The PDK used here is IHP SG13G2 with a modified .lib file: the timing, capacitance and power values were changed, while the .lef, .gds and wire RC files are unchanged. All results below are for the modified .lib, and differ from what the original PDK gives.

$ cat config.mk
export PLATFORM = ihp-sg13g2
export DESIGN_NAME = prog_clk_div
export DESIGN_NICKNAME = d
export VERILOG_FILES = /design/src/rtl/prog_clk_div.sv
export SDC_FILE = /design/constraint.sdc
export NUM_CORES = 1
export LEC_CHECK = 0
export BUFFER_PORTS_ARGS = -buffer_cell sg13g2_buf_2
export CAP_MARGIN = 20
export CORE_ASPECT_RATIO = 1.4
export CORE_MARGIN = 20
export CORE_UTILIZATION = 35
export DETAILED_ROUTE_END_ITERATION = 6
export HOLD_SLACK_MARGIN = 0.06
export LIB_FILES = /design/modified/sg13g2_stdcell_typ_1p20V_25C.lib
export PLACE_DENSITY = 0.54
export SYNTH_ARGS = -nofsm -noshare
export SYNTH_HDL_FRONTEND = slang
export SYNTH_SLANG_ARGS = --single-unit
$ cat constraint.sdc
create_clock -name clk_in -period 1.6 [get_ports clk_in]
set_clock_uncertainty 0.2 [all_clocks]
set_input_delay 0.08 -clock clk_in [delete_from_list [all_inputs] [get_ports clk_in]]
set_output_delay 0.08 -clock clk_in [all_outputs]
set_load 0.02 [all_outputs]
$ cat src/rtl/prog_clk_div.sv
// ============================================================================
// Module   : prog_clk_div
// Brief    : Run-time programmable clock divider with near-50% duty, rise/fall
//            ticks, clean start/stop and period-aligned divisor updates.
// Revision : 1.0 - initial release
// ============================================================================
`default_nettype none

module prog_clk_div #(
  parameter int WIDTH       = 8,
  parameter int DEFAULT_DIV = 2
) (
  input  logic             clk_in,
  input  logic             rst_in,
  input  logic             en_in,
  input  logic [WIDTH-1:0] div_in,
  input  logic             div_load_in,
  output logic             div_busy_out,
  output logic             div_err_out,
  output logic [WIDTH-1:0] cur_div_out,
  output logic             clk_out,
  output logic             rise_tick_out,
  output logic             fall_tick_out
);

  localparam logic [WIDTH-1:0] C_ONE = WIDTH'(1);
  localparam logic [WIDTH-1:0] C_TWO = WIDTH'(2);

  typedef enum logic [0:0] {
    IDLE = 1'b0,
    RUN  = 1'b1
  } state_t;

  state_t           state_q, state_d;
  logic [WIDTH-1:0] cnt_q, cnt_d;
  logic             clk_q, clk_d;
  logic             rise_q, rise_d;
  logic             fall_q, fall_d;
  logic [WIDTH-1:0] cur_div_q, cur_div_d;
  logic [WIDTH-1:0] pend_q, pend_d;
  logic             busy_q, busy_d;
  logic             err_q, err_d;

  logic [WIDTH-1:0] half;
  logic             load_ok;
  logic             apply;

  // ceil(D/2) without a carry bit: floor(D/2) plus the LSB
  assign half    = (cur_div_q >> 1) + {{(WIDTH-1){1'b0}}, cur_div_q[0]};
  assign load_ok = div_load_in && (div_in >= C_TWO);

  always_comb begin
    state_d   = state_q;
    cnt_d     = cnt_q;
    clk_d     = clk_q;
    rise_d    = 1'b0;
    fall_d    = 1'b0;
    cur_div_d = cur_div_q;
    pend_d    = pend_q;
    busy_d    = busy_q;
    err_d     = div_load_in && !load_ok;
    apply     = 1'b0;

    case (state_q)
      IDLE: begin
        clk_d = 1'b0;
        cnt_d = '0;
        if (en_in) begin
          state_d = RUN;
          clk_d   = 1'b1;
          rise_d  = 1'b1;
          apply   = 1'b1;
        end
      end
      RUN: begin
        if (cnt_q == cur_div_q - C_ONE) begin
          cnt_d = '0;
          if (en_in) begin
            clk_d  = 1'b1;
            rise_d = 1'b1;
            apply  = 1'b1;
          end else begin
            state_d = IDLE;
            clk_d   = 1'b0;
          end
        end else if (cnt_q == half - C_ONE) begin
          cnt_d  = cnt_q + C_ONE;
          clk_d  = 1'b0;
          fall_d = 1'b1;
        end else begin
          cnt_d = cnt_q + C_ONE;
        end
      end
      default: begin
        state_d = IDLE;
        cnt_d   = '0;
        clk_d   = 1'b0;
      end
    endcase

    // Old pending value is consumed first so a same-edge load becomes the new pending
    if (apply && busy_q) begin
      cur_div_d = pend_q;
      busy_d    = 1'b0;
    end

    if (load_ok) begin
      if ((state_q == IDLE) && !en_in) begin
        cur_div_d = div_in;
        busy_d    = 1'b0;
      end else begin
        pend_d = div_in;
        busy_d = 1'b1;
      end
    end
  end

  always_ff @(posedge clk_in) begin
    if (rst_in) begin
      state_q   <= IDLE;
      cnt_q     <= '0;
      clk_q     <= 1'b0;
      rise_q    <= 1'b0;
      fall_q    <= 1'b0;
      cur_div_q <= WIDTH'(DEFAULT_DIV);
      pend_q    <= WIDTH'(DEFAULT_DIV);
      busy_q    <= 1'b0;
      err_q     <= 1'b0;
    end else begin
      state_q   <= state_d;
      cnt_q     <= cnt_d;
      clk_q     <= clk_d;
      rise_q    <= rise_d;
      fall_q    <= fall_d;
      cur_div_q <= cur_div_d;
      pend_q    <= pend_d;
      busy_q    <= busy_d;
      err_q     <= err_d;
    end
  end

  assign clk_out       = clk_q;
  assign rise_tick_out = rise_q;
  assign fall_tick_out = fall_q;
  assign cur_div_out   = cur_div_q;
  assign div_busy_out  = busy_q;
  assign div_err_out   = err_q;

endmodule

`default_nettype wire

$ cat ihp-sg13g2_excerpts/config.mk
# Excerpt of ihp-sg13g2/config.mk
# The design's config.mk overrides what is set with ?=.
export DONT_USE_CELLS += \
sg13g2_lgcp_1 \
sg13g2_sighold \
sg13g2_slgcp_1 \
sg13g2_dfrbp_2
export MIN_ROUTING_LAYER    ?= Metal2
export MAX_ROUTING_LAYER    ?= Metal5
$ cat ihp-sg13g2_excerpts/tech.lef
# Excerpt of ihp-sg13g2/lef/sg13g2_tech.lef
LAYER Metal2
  TYPE ROUTING ;
  DIRECTION VERTICAL ;
  PITCH 0.48 ;
  WIDTH 0.20 ;
END Metal2
LAYER Metal3
  TYPE ROUTING ;
  DIRECTION HORIZONTAL ;
  PITCH 0.42 ;
  WIDTH 0.20 ;
END Metal3
LAYER Metal4
  TYPE ROUTING ;
  DIRECTION VERTICAL ;
  PITCH 0.48 ;
  WIDTH 0.20 ;
END Metal4
LAYER Metal5
  TYPE ROUTING ;
  DIRECTION HORIZONTAL ;
  PITCH 0.42 ;
  WIDTH 0.20 ;
END Metal5
# Excerpt of ihp-sg13g2/lef/sg13g2_stdcell.lef
SITE CoreSite
  CLASS CORE ;
  SIZE 0.48 BY 3.78 ;
END CoreSite
$ cat ihp-sg13g2_excerpts/setRC.tcl
# Excerpt of ihp-sg13g2/setRC.tcl
# kohm/um and pF/um, for estimates until the routed wires are extracted.
set_layer_rc -layer Metal2 -resistance 2.53519E-03 -capacitance 1.69121E-04
set_layer_rc -layer Metal3 -resistance 1.54329E-03 -capacitance 1.82832E-04
set_layer_rc -layer Metal4 -resistance 6.31424E-04 -capacitance 1.66454E-04
set_layer_rc -layer Metal5 -resistance 6.84051E-04 -capacitance 8.57431E-05
set_wire_rc -signal -resistance 2.07259E-03 -capacitance 1.73072E-04
set_wire_rc -clock -resistance 2.48603E-03 -capacitance 1.44812E-04
$ cat ihp-sg13g2_excerpts/modified/cells.lib
/* modified .lib (not the original values) */
/* Excerpt of the modified library that the flow read. It holds, for a selection of cell families,
   the type with the most instances after synthesis of run 1. Some cells of the worst setup path
   after synthesis of run 1 are included. Delay tables are given for some arcs of that path, cut to
   the rows and columns near its slews and loads. Where several tables fit an arc's edges, the
   slowest sets its delay; tables that set no delay on this path are left out. The other tables are
   samples, cut to their first index points. Other cells, attributes and tables are omitted. */
/* /design/modified/sg13g2_stdcell_typ_1p20V_25C.lib (modified) */
library (sg13g2_stdcell_typ_1p20V_25C) {
  delay_model : table_lookup;
  capacitive_load_unit (1,pf);
  leakage_power_unit : "1pW";
  time_unit : "1ns";
  voltage_unit : "1V";
  nom_voltage : 1.2;
  power_lut_template (POWER_7x7ds1) {
    variable_1 : input_transition_time;
    variable_2 : total_output_net_capacitance;
  }
  lu_table_template (TIMING_DELAY_7x7ds1) {
    variable_1 : input_net_transition;
    variable_2 : total_output_net_capacitance;
  }
  power_lut_template (passive_POWER_7x1ds1) {
    variable_1 : input_transition_time;
  }
  cell (sg13g2_a21oi_1) {
    area : 9.072;
    cell_leakage_power : 185.453;
    pin (Y) {
      direction : "output";
      function : "!((A1*A2)+B1)";
    }
    pin (A1) {
      direction : "input";
      capacitance : 0.0036167;
    }
    pin (A2) {
      direction : "input";
      capacitance : 0.00365939;
    }
    pin (B1) {
      direction : "input";
      capacitance : 0.00345395;
    }
  }
  cell (sg13g2_a22oi_1) {
    area : 10.8486;
    pin (Y) {
      direction : "output";
      function : "!((A1*A2)+(B1*B2))";
      timing () {
        related_pin : "B2";
        timing_sense : negative_unate;
        timing_type : combinational;
        when : "(A1 * !A2)";
        cell_rise (TIMING_DELAY_7x7ds1) {
          index_1 ("0.0186, 0.0966");
          index_2 ("0.001, 0.0234");
          values ( \
            "0.0278598, 0.103336", \
            "0.0437294, 0.123492" \
          );
        }
      }
    }
    pin (A1) {
      direction : "input";
      capacitance : 0.00372433;
    }
    pin (A2) {
      direction : "input";
      capacitance : 0.00371483;
    }
    pin (B1) {
      direction : "input";
      capacitance : 0.00364544;
    }
    pin (B2) {
      direction : "input";
      capacitance : 0.00361847;
    }
  }
  cell (sg13g2_and2_1) {
    area : 9.072;
    cell_leakage_power : 316.503;
    pin (X) {
      direction : "output";
      function : "(A*B)";
      timing () {
        related_pin : "A";
        timing_sense : positive_unate;
        timing_type : combinational;
        cell_rise (TIMING_DELAY_7x7ds1) {
          index_1 ("0.0186, 0.0966");
          index_2 ("0.001, 0.0234, 0.039");
          values ( \
            "0.0576788, 0.117521, 0.155543", \
            "0.0856839, 0.146373, 0.184329" \
          );
        }
      }
    }
    pin (A) {
      direction : "input";
      capacitance : 0.00322905;
    }
    pin (B) {
      direction : "input";
      capacitance : 0.00322087;
    }
  }
  cell (sg13g2_buf_1) {
    area : 7.2576;
    cell_leakage_power : 259.245;
    pin (X) {
      direction : "output";
      function : "A";
    }
    pin (A) {
      direction : "input";
      capacitance : 0.00233129;
    }
  }
  cell (sg13g2_buf_2) {
    area : 9.072;
    pin (X) {
      direction : "output";
      function : "A";
      timing () {
        related_pin : "A";
        timing_sense : positive_unate;
        timing_type : combinational;
        cell_rise (TIMING_DELAY_7x7ds1) {
          index_1 ("0.0186, 0.0966");
          index_2 ("0.001, 0.0468");
          values ( \
            "0.035323, 0.0795073", \
            "0.0589103, 0.103775" \
          );
        }
      }
    }
    pin (A) {
      direction : "input";
      capacitance : 0.00269784;
    }
  }
  cell (sg13g2_dfrbpq_1) {
    area : 48.9888;
    cell_leakage_power : 622.83;
    pin (Q) {
      direction : "output";
      function : "IQ";
      timing () {
        related_pin : "CLK";
        timing_sense : non_unate;
        timing_type : rising_edge;
        cell_fall (TIMING_DELAY_7x7ds1) {
          index_1 ("0.0186, 0.0966");
          index_2 ("0.039, 0.0648");
          values ( \
            "0.241294, 0.29785", \
            "0.278787, 0.335314" \
          );
        }
      }
    }
    pin (CLK) {
      direction : "input";
      capacitance : 0.00326822;
      internal_power () {
        rise_power (passive_POWER_7x1ds1) {
          index_1 ("0.0186, 0.0966");
          values ( \
            "0.00972118, 0.00938124" \
          );
        }
      }
    }
    pin (D) {
      direction : "input";
      capacitance : 0.00167515;
    }
    pin (RESET_B) {
      direction : "input";
      capacitance : 0.00600226;
    }
    ff (IQ,IQN) {
      clear : "RESET_B'";
      clocked_on : "CLK";
      next_state : "D";
    }
  }
  cell (sg13g2_inv_1) {
    area : 5.4432;
    cell_leakage_power : 124.746;
    pin (Y) {
      direction : "output";
      function : "!(A)";
      timing () {
        related_pin : "A";
        timing_sense : negative_unate;
        timing_type : combinational;
        cell_rise (TIMING_DELAY_7x7ds1) {
          index_1 ("0.0186, 0.0966, 0.174");
          index_2 ("0.001, 0.0234");
          values ( \
            "0.0172743, 0.0713134", \
            "0.0334601, 0.106998", \
            "0.0415458, 0.135265" \
          );
        }
      }
    }
    pin (A) {
      direction : "input";
      capacitance : 0.00255203;
    }
  }
  cell (sg13g2_mux2_1) {
    area : 18.144;
    cell_leakage_power : 371.972;
    pin (X) {
      direction : "output";
      function : "(!S*A0)+(S*A1)";
      timing () {
        related_pin : "S";
        timing_sense : negative_unate;
        timing_type : combinational;
        when : "(A0 * !A1)";
        cell_fall (TIMING_DELAY_7x7ds1) {
          index_1 ("0.0186, 0.0966");
          index_2 ("0.001, 0.0234, 0.039");
          values ( \
            "0.135835, 0.20059, 0.235995", \
            "0.168552, 0.233237, 0.268761" \
          );
        }
      }
    }
    pin (A0) {
      direction : "input";
      capacitance : 0.00297519;
    }
    pin (A1) {
      direction : "input";
      capacitance : 0.00308653;
    }
    pin (S) {
      direction : "input";
      capacitance : 0.00540383;
    }
  }
  cell (sg13g2_nand2_1) {
    area : 7.2576;
    pin (Y) {
      direction : "output";
      function : "!(A*B)";
      timing () {
        related_pin : "A";
        timing_sense : negative_unate;
        timing_type : combinational;
        cell_fall (TIMING_DELAY_7x7ds1) {
          index_1 ("0.174, 0.3294");
          index_2 ("0.001, 0.0234, 0.039");
          values ( \
            "0.04341, 0.132791, 0.178325", \
            "0.0550004, 0.169722, 0.223141" \
          );
        }
      }
    }
    pin (A) {
      direction : "input";
      capacitance : 0.00320338;
    }
    pin (B) {
      direction : "input";
      capacitance : 0.00330571;
    }
  }
  cell (sg13g2_nand3_1) {
    area : 9.072;
    cell_leakage_power : 162.164;
    pin (Y) {
      direction : "output";
      function : "!(A*B*C)";
      internal_power () {
        related_pin : "C";
        rise_power (POWER_7x7ds1) {
          index_1 ("0.0186, 0.0966, 0.174");
          index_2 ("0.001, 0.0234");
          values ( \
            "0.00225852, 0.00226996", \
            "0.00205463, 0.0021675", \
            "0.00211215, 0.00211334" \
          );
        }
      }
    }
    pin (A) {
      direction : "input";
      capacitance : 0.00319654;
    }
    pin (B) {
      direction : "input";
      capacitance : 0.00334053;
    }
    pin (C) {
      direction : "input";
      capacitance : 0.00330688;
    }
  }
  cell (sg13g2_nor2_1) {
    area : 7.2576;
    cell_leakage_power : 97.0205;
    pin (Y) {
      direction : "output";
      function : "!(A+B)";
    }
    pin (A) {
      direction : "input";
      capacitance : 0.0035576;
    }
    pin (B) {
      direction : "input";
      capacitance : 0.0034153;
    }
  }
  cell (sg13g2_nor3_2) {
    area : 16.3296;
    pin (Y) {
      direction : "output";
      function : "!(A+B+C)";
      timing () {
        related_pin : "A";
        timing_sense : negative_unate;
        timing_type : combinational;
        cell_rise (TIMING_DELAY_7x7ds1) {
          index_1 ("0.0966, 0.174");
          index_2 ("0.001, 0.0468");
          values ( \
            "0.0901459, 0.286777", \
            "0.104286, 0.307428" \
          );
        }
      }
    }
    pin (A) {
      direction : "input";
      capacitance : 0.00673884;
    }
    pin (B) {
      direction : "input";
      capacitance : 0.00672961;
    }
    pin (C) {
      direction : "input";
      capacitance : 0.00651906;
    }
  }
  cell (sg13g2_o21ai_1) {
    area : 9.072;
    cell_leakage_power : 174.763;
    pin (Y) {
      direction : "output";
      function : "!((A1+A2)*B1)";
      timing () {
        related_pin : "A2";
        timing_sense : negative_unate;
        timing_type : combinational;
        cell_rise (TIMING_DELAY_7x7ds1) {
          index_1 ("0.0186, 0.0966");
          index_2 ("0.001, 0.0234, 0.039");
          values ( \
            "0.0333358, 0.123327, 0.18453", \
            "0.0501015, 0.143635, 0.205038" \
          );
        }
      }
    }
    pin (A1) {
      direction : "input";
      capacitance : 0.00330412;
    }
    pin (A2) {
      direction : "input";
      capacitance : 0.00327379;
    }
    pin (B1) {
      direction : "input";
      capacitance : 0.00314544;
    }
  }
  cell (sg13g2_or3_2) {
    area : 14.5152;
    cell_leakage_power : 224.908;
    pin (X) {
      direction : "output";
      function : "(A+B+C)";
      timing () {
        related_pin : "A";
        timing_sense : positive_unate;
        timing_type : combinational;
        cell_rise (TIMING_DELAY_7x7ds1) {
          index_1 ("0.0186, 0.0966, 0.174");
          index_2 ("0.001, 0.0468");
          values ( \
            "0.061809, 0.122945", \
            "0.0981434, 0.159865", \
            "0.124175, 0.187581" \
          );
        }
      }
    }
    pin (A) {
      direction : "input";
      capacitance : 0.00271497;
    }
    pin (B) {
      direction : "input";
      capacitance : 0.00264762;
    }
    pin (C) {
      direction : "input";
      capacitance : 0.00251655;
    }
  }
  cell (sg13g2_tiehi) {
    area : 7.2576;
    cell_leakage_power : 62.1307;
    pin (L_HI) {
      direction : "output";
      function : "1";
    }
  }
  cell (sg13g2_xnor2_1) {
    area : 14.5152;
    cell_leakage_power : 241.511;
    pin (Y) {
      direction : "output";
      function : "!(A^B)";
      timing () {
        related_pin : "A";
        timing_sense : non_unate;
        timing_type : combinational;
        cell_rise (TIMING_DELAY_7x7ds1) {
          index_1 ("0.0186, 0.0966");
          index_2 ("0.001, 0.0234, 0.039");
          values ( \
            "0.0293739, 0.100664, 0.149227", \
            "0.0442464, 0.118035, 0.166795" \
          );
        }
      }
      internal_power () {
        related_pin : "B";
        rise_power (POWER_7x7ds1) {
          index_1 ("0.0186, 0.0966");
          index_2 ("0.001, 0.0234");
          values ( \
            "0.00859103, 0.00855533", \
            "0.00822687, 0.00839713" \
          );
        }
      }
    }
    pin (A) {
      direction : "input";
      capacitance : 0.00539692;
    }
    pin (B) {
      direction : "input";
      capacitance : 0.00488478;
    }
  }
}
# results with the modified .lib
; ---- Cells and area after synthesis of run 1, for the excerpt's cell types
[synth_cells_by_type]
columns = cell, n, area_um2
row1 = dfrbpq_1, 30, 1469.7
row2 = nor2_1, 19, 137.9
row3 = nand3_1, 16, 145.2
row4 = nand2_1, 15, 108.9
row5 = xnor2_1, 14, 203.2
row6 = a21oi_1, 9, 81.6
row7 = mux2_1, 8, 145.2
row8 = inv_1, 8, 43.5
row9 = buf_1, 7, 50.8
row10 = o21ai_1, 5, 45.4
row11 = a22oi_1, 3, 32.5
row12 = and2_1, 3, 27.2
row13 = or3_2, 2, 29.0
row14 = buf_2, 2, 18.1
row15 = nor3_2, 1, 16.3
row16 = tiehi, 1, 7.3
row17 = types not in the excerpt (13), 63, 749.3
row18 = total, 206, 3311.2

; ---- Cell delays on the worst setup path before layout of run 1
; OpenSTA, ideal clock, no wires.
[synth_path_start]
kind = reg-to-reg
launch_clock_arrival_ns = 0.0000
[synth_arcs]
columns = cell, pins, edge_in_out, input_transition_ns, output_load_pF, arc_delay_ns, out_arrival_ns
row1 = dfrbpq_1, CLK->Q, rise->fall, 0.0000, 0.0435, 0.2423, 0.2423
row2 = nor3_2, A->Y, fall->rise, 0.1372, 0.0272, 0.2118, 0.4541
row3 = nand2_1, A->Y, rise->fall, 0.1961, 0.0124, 0.0923, 0.5464
row4 = xnor2_1, A->Y, fall->rise, 0.0725, 0.0069, 0.0589, 0.6053
row5 = nand4_1, D->Y, rise->fall, 0.0488, 0.0031, 0.0724, 0.6777
row6 = o21ai_1, A2->Y, fall->rise, 0.0586, 0.0027, 0.0491, 0.7267
row7 = buf_2, A->X, rise->rise, 0.0397, 0.0182, 0.0584, 0.7851
row8 = mux2_1, S->X, rise->fall, 0.0309, 0.0035, 0.1484, 0.9335
row9 = a22oi_1, B2->Y, fall->rise, 0.0359, 0.0017, 0.0336, 0.9671
[synth_path_end]
arrival_time_ns = 0.9671
required_ns = 1.2806
slack_ns = 0.3135

# results with the modified .lib
==> results of run 1 <==
-- power groups by stage --
stage                     clock network [mW]  registers (mW)  logic [mW]
final                                  0.453           0.947       0.205
after global routing                   0.504           0.950       0.225
after CTS                              0.469           0.947       0.206
after detailed placement                   0           0.953       0.184
after global placement                     0           0.953       0.185
after floorplan                            0           0.955       0.135
-- repair_timing --
action                                 CTS  global route
hold buffers                            15             0
gates resized for setup                  0             1
setup endpoints to repair                0             2
endpoints found under the hold margin   22             0
-- state kept, by name, summed over array words and instances (netlist names) --
name / cells
cnt_q: 8
cur_div_out: 8
pend_q: 8
clk_out: 1
div_busy_out: 1
div_err_out: 1
fall_tick_out: 1
rise_tick_out: 1
state_q: 1
-- worst max-delay path, delay by kind of cell, from the launching register on --
kind | cells | cell delay [ps]
DFF | 1 | 240
AOI/OAI and AO/OA | 2 | 80
and+or+nand+nor | 4 | 740
xor gates and xnor gates | 1 | 80
-- logic make-up after synthesis --
kind of cell	after synthesis	share of synthesized area [%]
other cells	1	0.219
xor+xnor	21	9.21
mux	8	4.38
buf+inv	20	5.53
simple gates	103	29.0
compound gates	23	7.23
flops	30	44.4
-- synthesized netlist by cell type, types with 2 or more instances --
cell type / n
nand2b_1: 4
a21o_1: 4
nand4_1: 3
xor2_1: 7
nand3_1: 16
or3_2: 2
and2_1: 3
buf_8: 3
nor4_1: 5
nor3_1: 6
xnor2_1: 14
a21oi_1: 9
or2_1: 2
nor2b_1: 14
dfrbpq_1: 30
a221oi_1: 2
mux2_1: 8
a22oi_1: 3
buf_1: 7
nand2_1: 15
nand3b_1: 11
o21ai_1: 5
inv_1: 8
nor2_1: 19
buf_2: 2
-- area by class of cell --
| type | instances | area (um^2) |
|---|---|---|
| Clock buffer | 11 | 160 |
| Fill cell | 558 | 4850 |
| Inverter | 8 | 43.5 |
| Multi-Input combinational cell | 155 | 1660 |
| Sequential cell | 30 | 1470 |
| Tie cell | 30 | 218 |
| Timing Repair Buffer | 50 | 544 |
-- metrics by stage --
stage / cells / utilization, % / hold WS, ps
floorplan: 235 / - / -65.0
global placement: 258 / 41.2 / -0.881
detailed placement: 258 / 41.2 / -1.20
CTS: 284 / 45.7 / 76.8
global route: 284 / 45.8 / 86.6
finish: 284 / 45.8 / 73.8
-- path summary, 6_finish.rpt --
check / slack (ps) / cells past startpoint / endpoint / startpoint
setup reg to reg: 140 / 7 / clk_out$_SDFFE_PP0P_ / cur_div_out[1]$_SDFF_PP1_
hold / removal: 70 / 2 / cur_div_out[3]$_SDFF_PP0_ / pend_q[3]$_SDFFE_PP0P_
setup / recovery: 140 / 7 / clk_out$_SDFFE_PP0P_ / cur_div_out[1]$_SDFF_PP1_
hold reg to reg: 70 / 2 / cur_div_out[3]$_SDFF_PP0_ / pend_q[3]$_SDFFE_PP0P_
-- routing by layer --
metal / vias to the layer above / part of all wire [%] / global-route usage, %
Metal1: 851 / - / -
Metal2: 617 / 62 / 12.5
Metal3: 9 / 37 / 6.12
Metal4: 0 / 0.41 / 0
Metal5: - / 0 / 0
-- placed cells by master, fill, tap and decap left out, drive strengths merged --
cell type    count
buf             46
dfrbpq          30
tiehi           30
nor2            19
nand3           16
nand2           15
dlygate4sd3     15
nor2b           14
xnor2           14
nand3b          11
a21oi            9
inv              8
mux2             8
xor2             7
nor3             7
nor4             6
o21ai            5
a21o             4
nand2b           4
a22oi            3
nand4            3
and2             3
or3              2
a221oi           2
or2              2
and3             1
==> flow_summary.toml, run 1 <==
[status]
status = "complete, no violations"

[min_path]
worst_hold_path_type = "reg -> reg"

[synth]
synth_flop_cell = "dfrbpq_1"
synth_area_leader_cell = "dfrbpq_1"
yosysWarnings = 1
synth_top_area_share_pct = 44.4
synth_cell_type_count = 29
synth_area_um2 = 3310
avgSynthCellArea_um2 = 16.1
synthTopCellsByArea = "dfrbpq_1, xnor2_1, mux2_1"
synth-seq-area-share_pct = 44.4
synth_seq_cells = 30
synthCells = 206

[clock_tree]
numCtsBuffers = 9
cts.clk_slew.worst_paths_ps = 30
h-tree-depth = 3
cts.sinks = 30
clockRootBuffer = "buf_4"
cts_buffer_depth = 2
clk_latency_ps = 140
cts_tree = "built"
postCtsSetupRepairBufs = 0

[detailed_routing]
metal4_length_um = 23
route.detailed.drc = 0
first_pass_iters = 4
wl_metal3_um = 2070
avgRoutedWirePerCell_um = 19.6
via_per_inst = 5.20
drt-initial-drc-count = 57
wl_metal2_um = 3460
ant_nets = 0
finalWirelength_um = 5560
vias = 1477

[critical_path]
critical_path_arrival_ps = 1280
path_max_fanout = 8
cp_data_required_time_ps = 1420
crit_type = "reg -> reg"
crit_path_start_kind = "flip-flop"
crit_path_end_kind = "flip-flop"
cp_slowest_stage_delay_ps = 240
cp_slowest_cell = "dfrbpq_1"
path_common_cell = "or3_2"
path_cells = "or3_2 -> nor4_2 -> xor2_1 -> a221oi_1 -> nor4_1 -> or3_2 -> a21oi_1"

[power]
ir_drop_mv = 2.10
power_density_nw_per_um2 = 392
combPwrFrac_pct = 12.8
power_leakage_nw = 371
switchingPower_uw = 322
p_int_mw = 1.28
power_frac_clock_pct = 28.2
seq_power_share_pct = 59.0
power.total_mw = 1.60
swShare_pct = 20.1

[floorplanning]
row_count = 29
initial_core_util_pct = 37.0
die_area_um2 = 19000
die_h_um = 155
tap-cell-count = 0
core_area_um2 = 8940
io-pin-count = 25
die_width_um = 122

[place]
dp_hpwl_um = 4310
dp_slack_ps = 152
place_congestion = 0.480
place_area_um2 = 3680
port_buffers = 24

[timing]
rsz0062_at_grt = "no"
drv_fanout = 0
min_period_over_period_pct = 91.1
slew_violations = 0
hold_viol = 0
final.min_clock_period_ps = 1460
setup_tns_ps = 0
max_slew_margin_pct = 85.2
fmax_mhz = 686
worst_slack_ps = 143
setup_viol = 0
worstMarginPinSlew_ps = 372

[finish]
post_route_cells_drive_above_1_share_pct = 14.4
diodes = 0
syn_to_final_growth_pct = 23.7
nNetsFinal = 296
final_area_um2 = 4100

[grt]
grtUsageTotal_pct = 4.49
grt.overflow.total = 0
grt_max_degree = 9
grt_pass1_wl_um = 9120
antenna_found_initial = 0
grt_pass1_vias = 1517

[job]
maxCapViolations = 0
No activity file was read; power rests on OpenSTA's default activity.
==> run 2: changes to the inputs <==
--- a/config.mk
+++ b/config.mk
@@ -6,14 +6,13 @@
 export NUM_CORES = 1
 export LEC_CHECK = 0
 export BUFFER_PORTS_ARGS = -buffer_cell sg13g2_buf_2
-export CAP_MARGIN = 20
 export CORE_ASPECT_RATIO = 1.4
 export CORE_MARGIN = 20
-export CORE_UTILIZATION = 35
+export CORE_UTILIZATION = 40
 export DETAILED_ROUTE_END_ITERATION = 6
 export HOLD_SLACK_MARGIN = 0.06
 export LIB_FILES = /design/modified/sg13g2_stdcell_typ_1p20V_25C.lib
-export PLACE_DENSITY = 0.54
+export PLACE_DENSITY = 0.6
 export SYNTH_ARGS = -nofsm -noshare
 export SYNTH_HDL_FRONTEND = slang
 export SYNTH_SLANG_ARGS = --single-unit
# results with the modified .lib
==> flow_summary.toml, run 2 (synthesis gave the netlist of run 1 again) <==
[detailed_routing]
route.detailed.drc = 0
avgRoutedWirePerCell_um = 19.9
vias = 1511
metal4_length_um = 107
wl_metal3_um = 2100
wl_metal2_um = 3440
first_pass_iters = 4
finalWirelength_um = 5650
ant_nets = 0
drt-initial-drc-count = 96
via_per_inst = 5.32

[grt]
grt.overflow.total = 0
grt_pass1_wl_um = 9090
grtUsageTotal_pct = 4.91
antenna_found_initial = 0
grt_max_degree = 9
grt_pass1_vias = 1509

[place]
dp_slack_ps = 149
port_buffers = 24
place_congestion = 0.481
dp_hpwl_um = 4230

[clock_tree]
cts_buffer_depth = 2
postCtsSetupRepairBufs = 0
cts.sinks = 30
numCtsBuffers = 9
h-tree-depth = 3
clockRootBuffer = "buf_4"
clk_latency_ps = 140
cts_tree = "built"
cts.clk_slew.worst_paths_ps = 20

[power]
ir_drop_mv = 2.56
power_leakage_nw = 296
power_density_nw_per_um2 = 392
power.total_mw = 1.61

[timing]
hold_viol = 0
min_period_over_period_pct = 90.5
drv_fanout = 0
final.min_clock_period_ps = 1450
worstMarginPinSlew_ps = 385
max_slew_margin_pct = 84.6
fmax_mhz = 691
rsz0062_at_grt = "no"
slew_violations = 0
setup_viol = 0
worst_slack_ps = 152
setup_tns_ps = 0

[floorplanning]
tap-cell-count = 0
core_area_um2 = 7790
io-pin-count = 25
die_h_um = 148
row_count = 27
initial_core_util_pct = 42.5
die_width_um = 117
die_area_um2 = 17300

[critical_path]
crit_path_start_kind = "flip-flop"
rrSetupSlack_ps = 150
crit_type = "reg -> reg"
cp_data_required_time_ps = 1420
critical_path_arrival_ps = 1270
rr_worst_depth = 7
path_max_fanout = 8
r2r_end = "clk_out$_SDFFE_PP0P_"
worstSetupEndpoint = "clk_out$_SDFFE_PP0P_"
regToRegStartpoint = "cur_div_out[1]$_SDFF_PP1_"
crit_path_end_kind = "flip-flop"
crit_path_start = "cur_div_out[1]$_SDFF_PP1_"

[status]
status = "complete, no violations"

[finish]
final_cell_mix = "dfrbpq_1, tiehi, buf_2"
diodes = 0
nNetsFinal = 296
syn_to_final_growth_pct = 23.8
post_route_cells_drive_above_1_share_pct = 14.8
utilization_pct = 52.6

[min_path]
worst_hold_path_type = "reg -> reg"

[job]
maxCapViolations = 0
[run 2: layer usage]
| layer | track usage, % | share of wire (%) |
|---|---|---|
| Metal2 | 14.3 | 61 |
| Metal3 | 6.48 | 37 |
| Metal4 | 0 | 1.9 |
| Metal5 | 0 | 0 |
[run 2: worst min path at each step]
stage	start	to	slack, ps	cells after the start
4_1_cts	pend_q[0]$_SDFFE_PP0P_	cur_div_out[0]$_SDFF_PP0_	70	2
6_report	pend_q[0]$_SDFFE_PP0P_	cur_div_out[0]$_SDFF_PP0_	70	2
3_3_place_gp	rst_in	clk_out$_SDFFE_PP0P_	-0.9	2
3_5_place_dp	rst_in	state_q$_SDFF_PP0_	6	2
2_1_floorplan	rst_in	rise_tick_out$_SDFF_PP0_	-60	1
5_1_grt	rst_in	clk_out$_SDFFE_PP0P_	90	3
[run 2: per-stage QoR]
step	area [um^2]	cells	hold slack (ps)
2_1_floorplan	3520	235	-65.0
3_3_place_gp	3680	258	-0.940
3_5_place_dp	3680	258	6.38
4_1_cts	4090	284	72.8
5_1_grt	4100	284	87.6
6_report	4100	284	73.8
[run 2: critical path, stage by stage, from the launching register on]
cell      delay, ps
dfrbpq_1        240
or3_2           180
nor4_2          200
xor2_1           80
a221oi_1         50
nor4_1          210
or3_2           130
a21oi_1          40
[run 2: power by group]
group | switching, mW | internal [mW]
Sequential | 0.0201 | 0.926
Combinational | 0.103 | 0.102
Clock | 0.201 | 0.254
[run 2: repair_timing]
action / CTS / global route
hold buffers: 15 / 0
resized for setup: 0 / 1
endpoints found under the setup margin: 0 / 2
endpoints found under the hold margin: 22 / 0
[run 2: cell type report]
cell class / instances / area (um^2)
tie cells: 30 / 218
fillers: 458 / 3690
inverters: 8 / 43.5
flip-flops and latches: 30 / 1470
multi-input cells: 155 / 1660
clock buffers: 11 / 160
repair buffers: 50 / 546
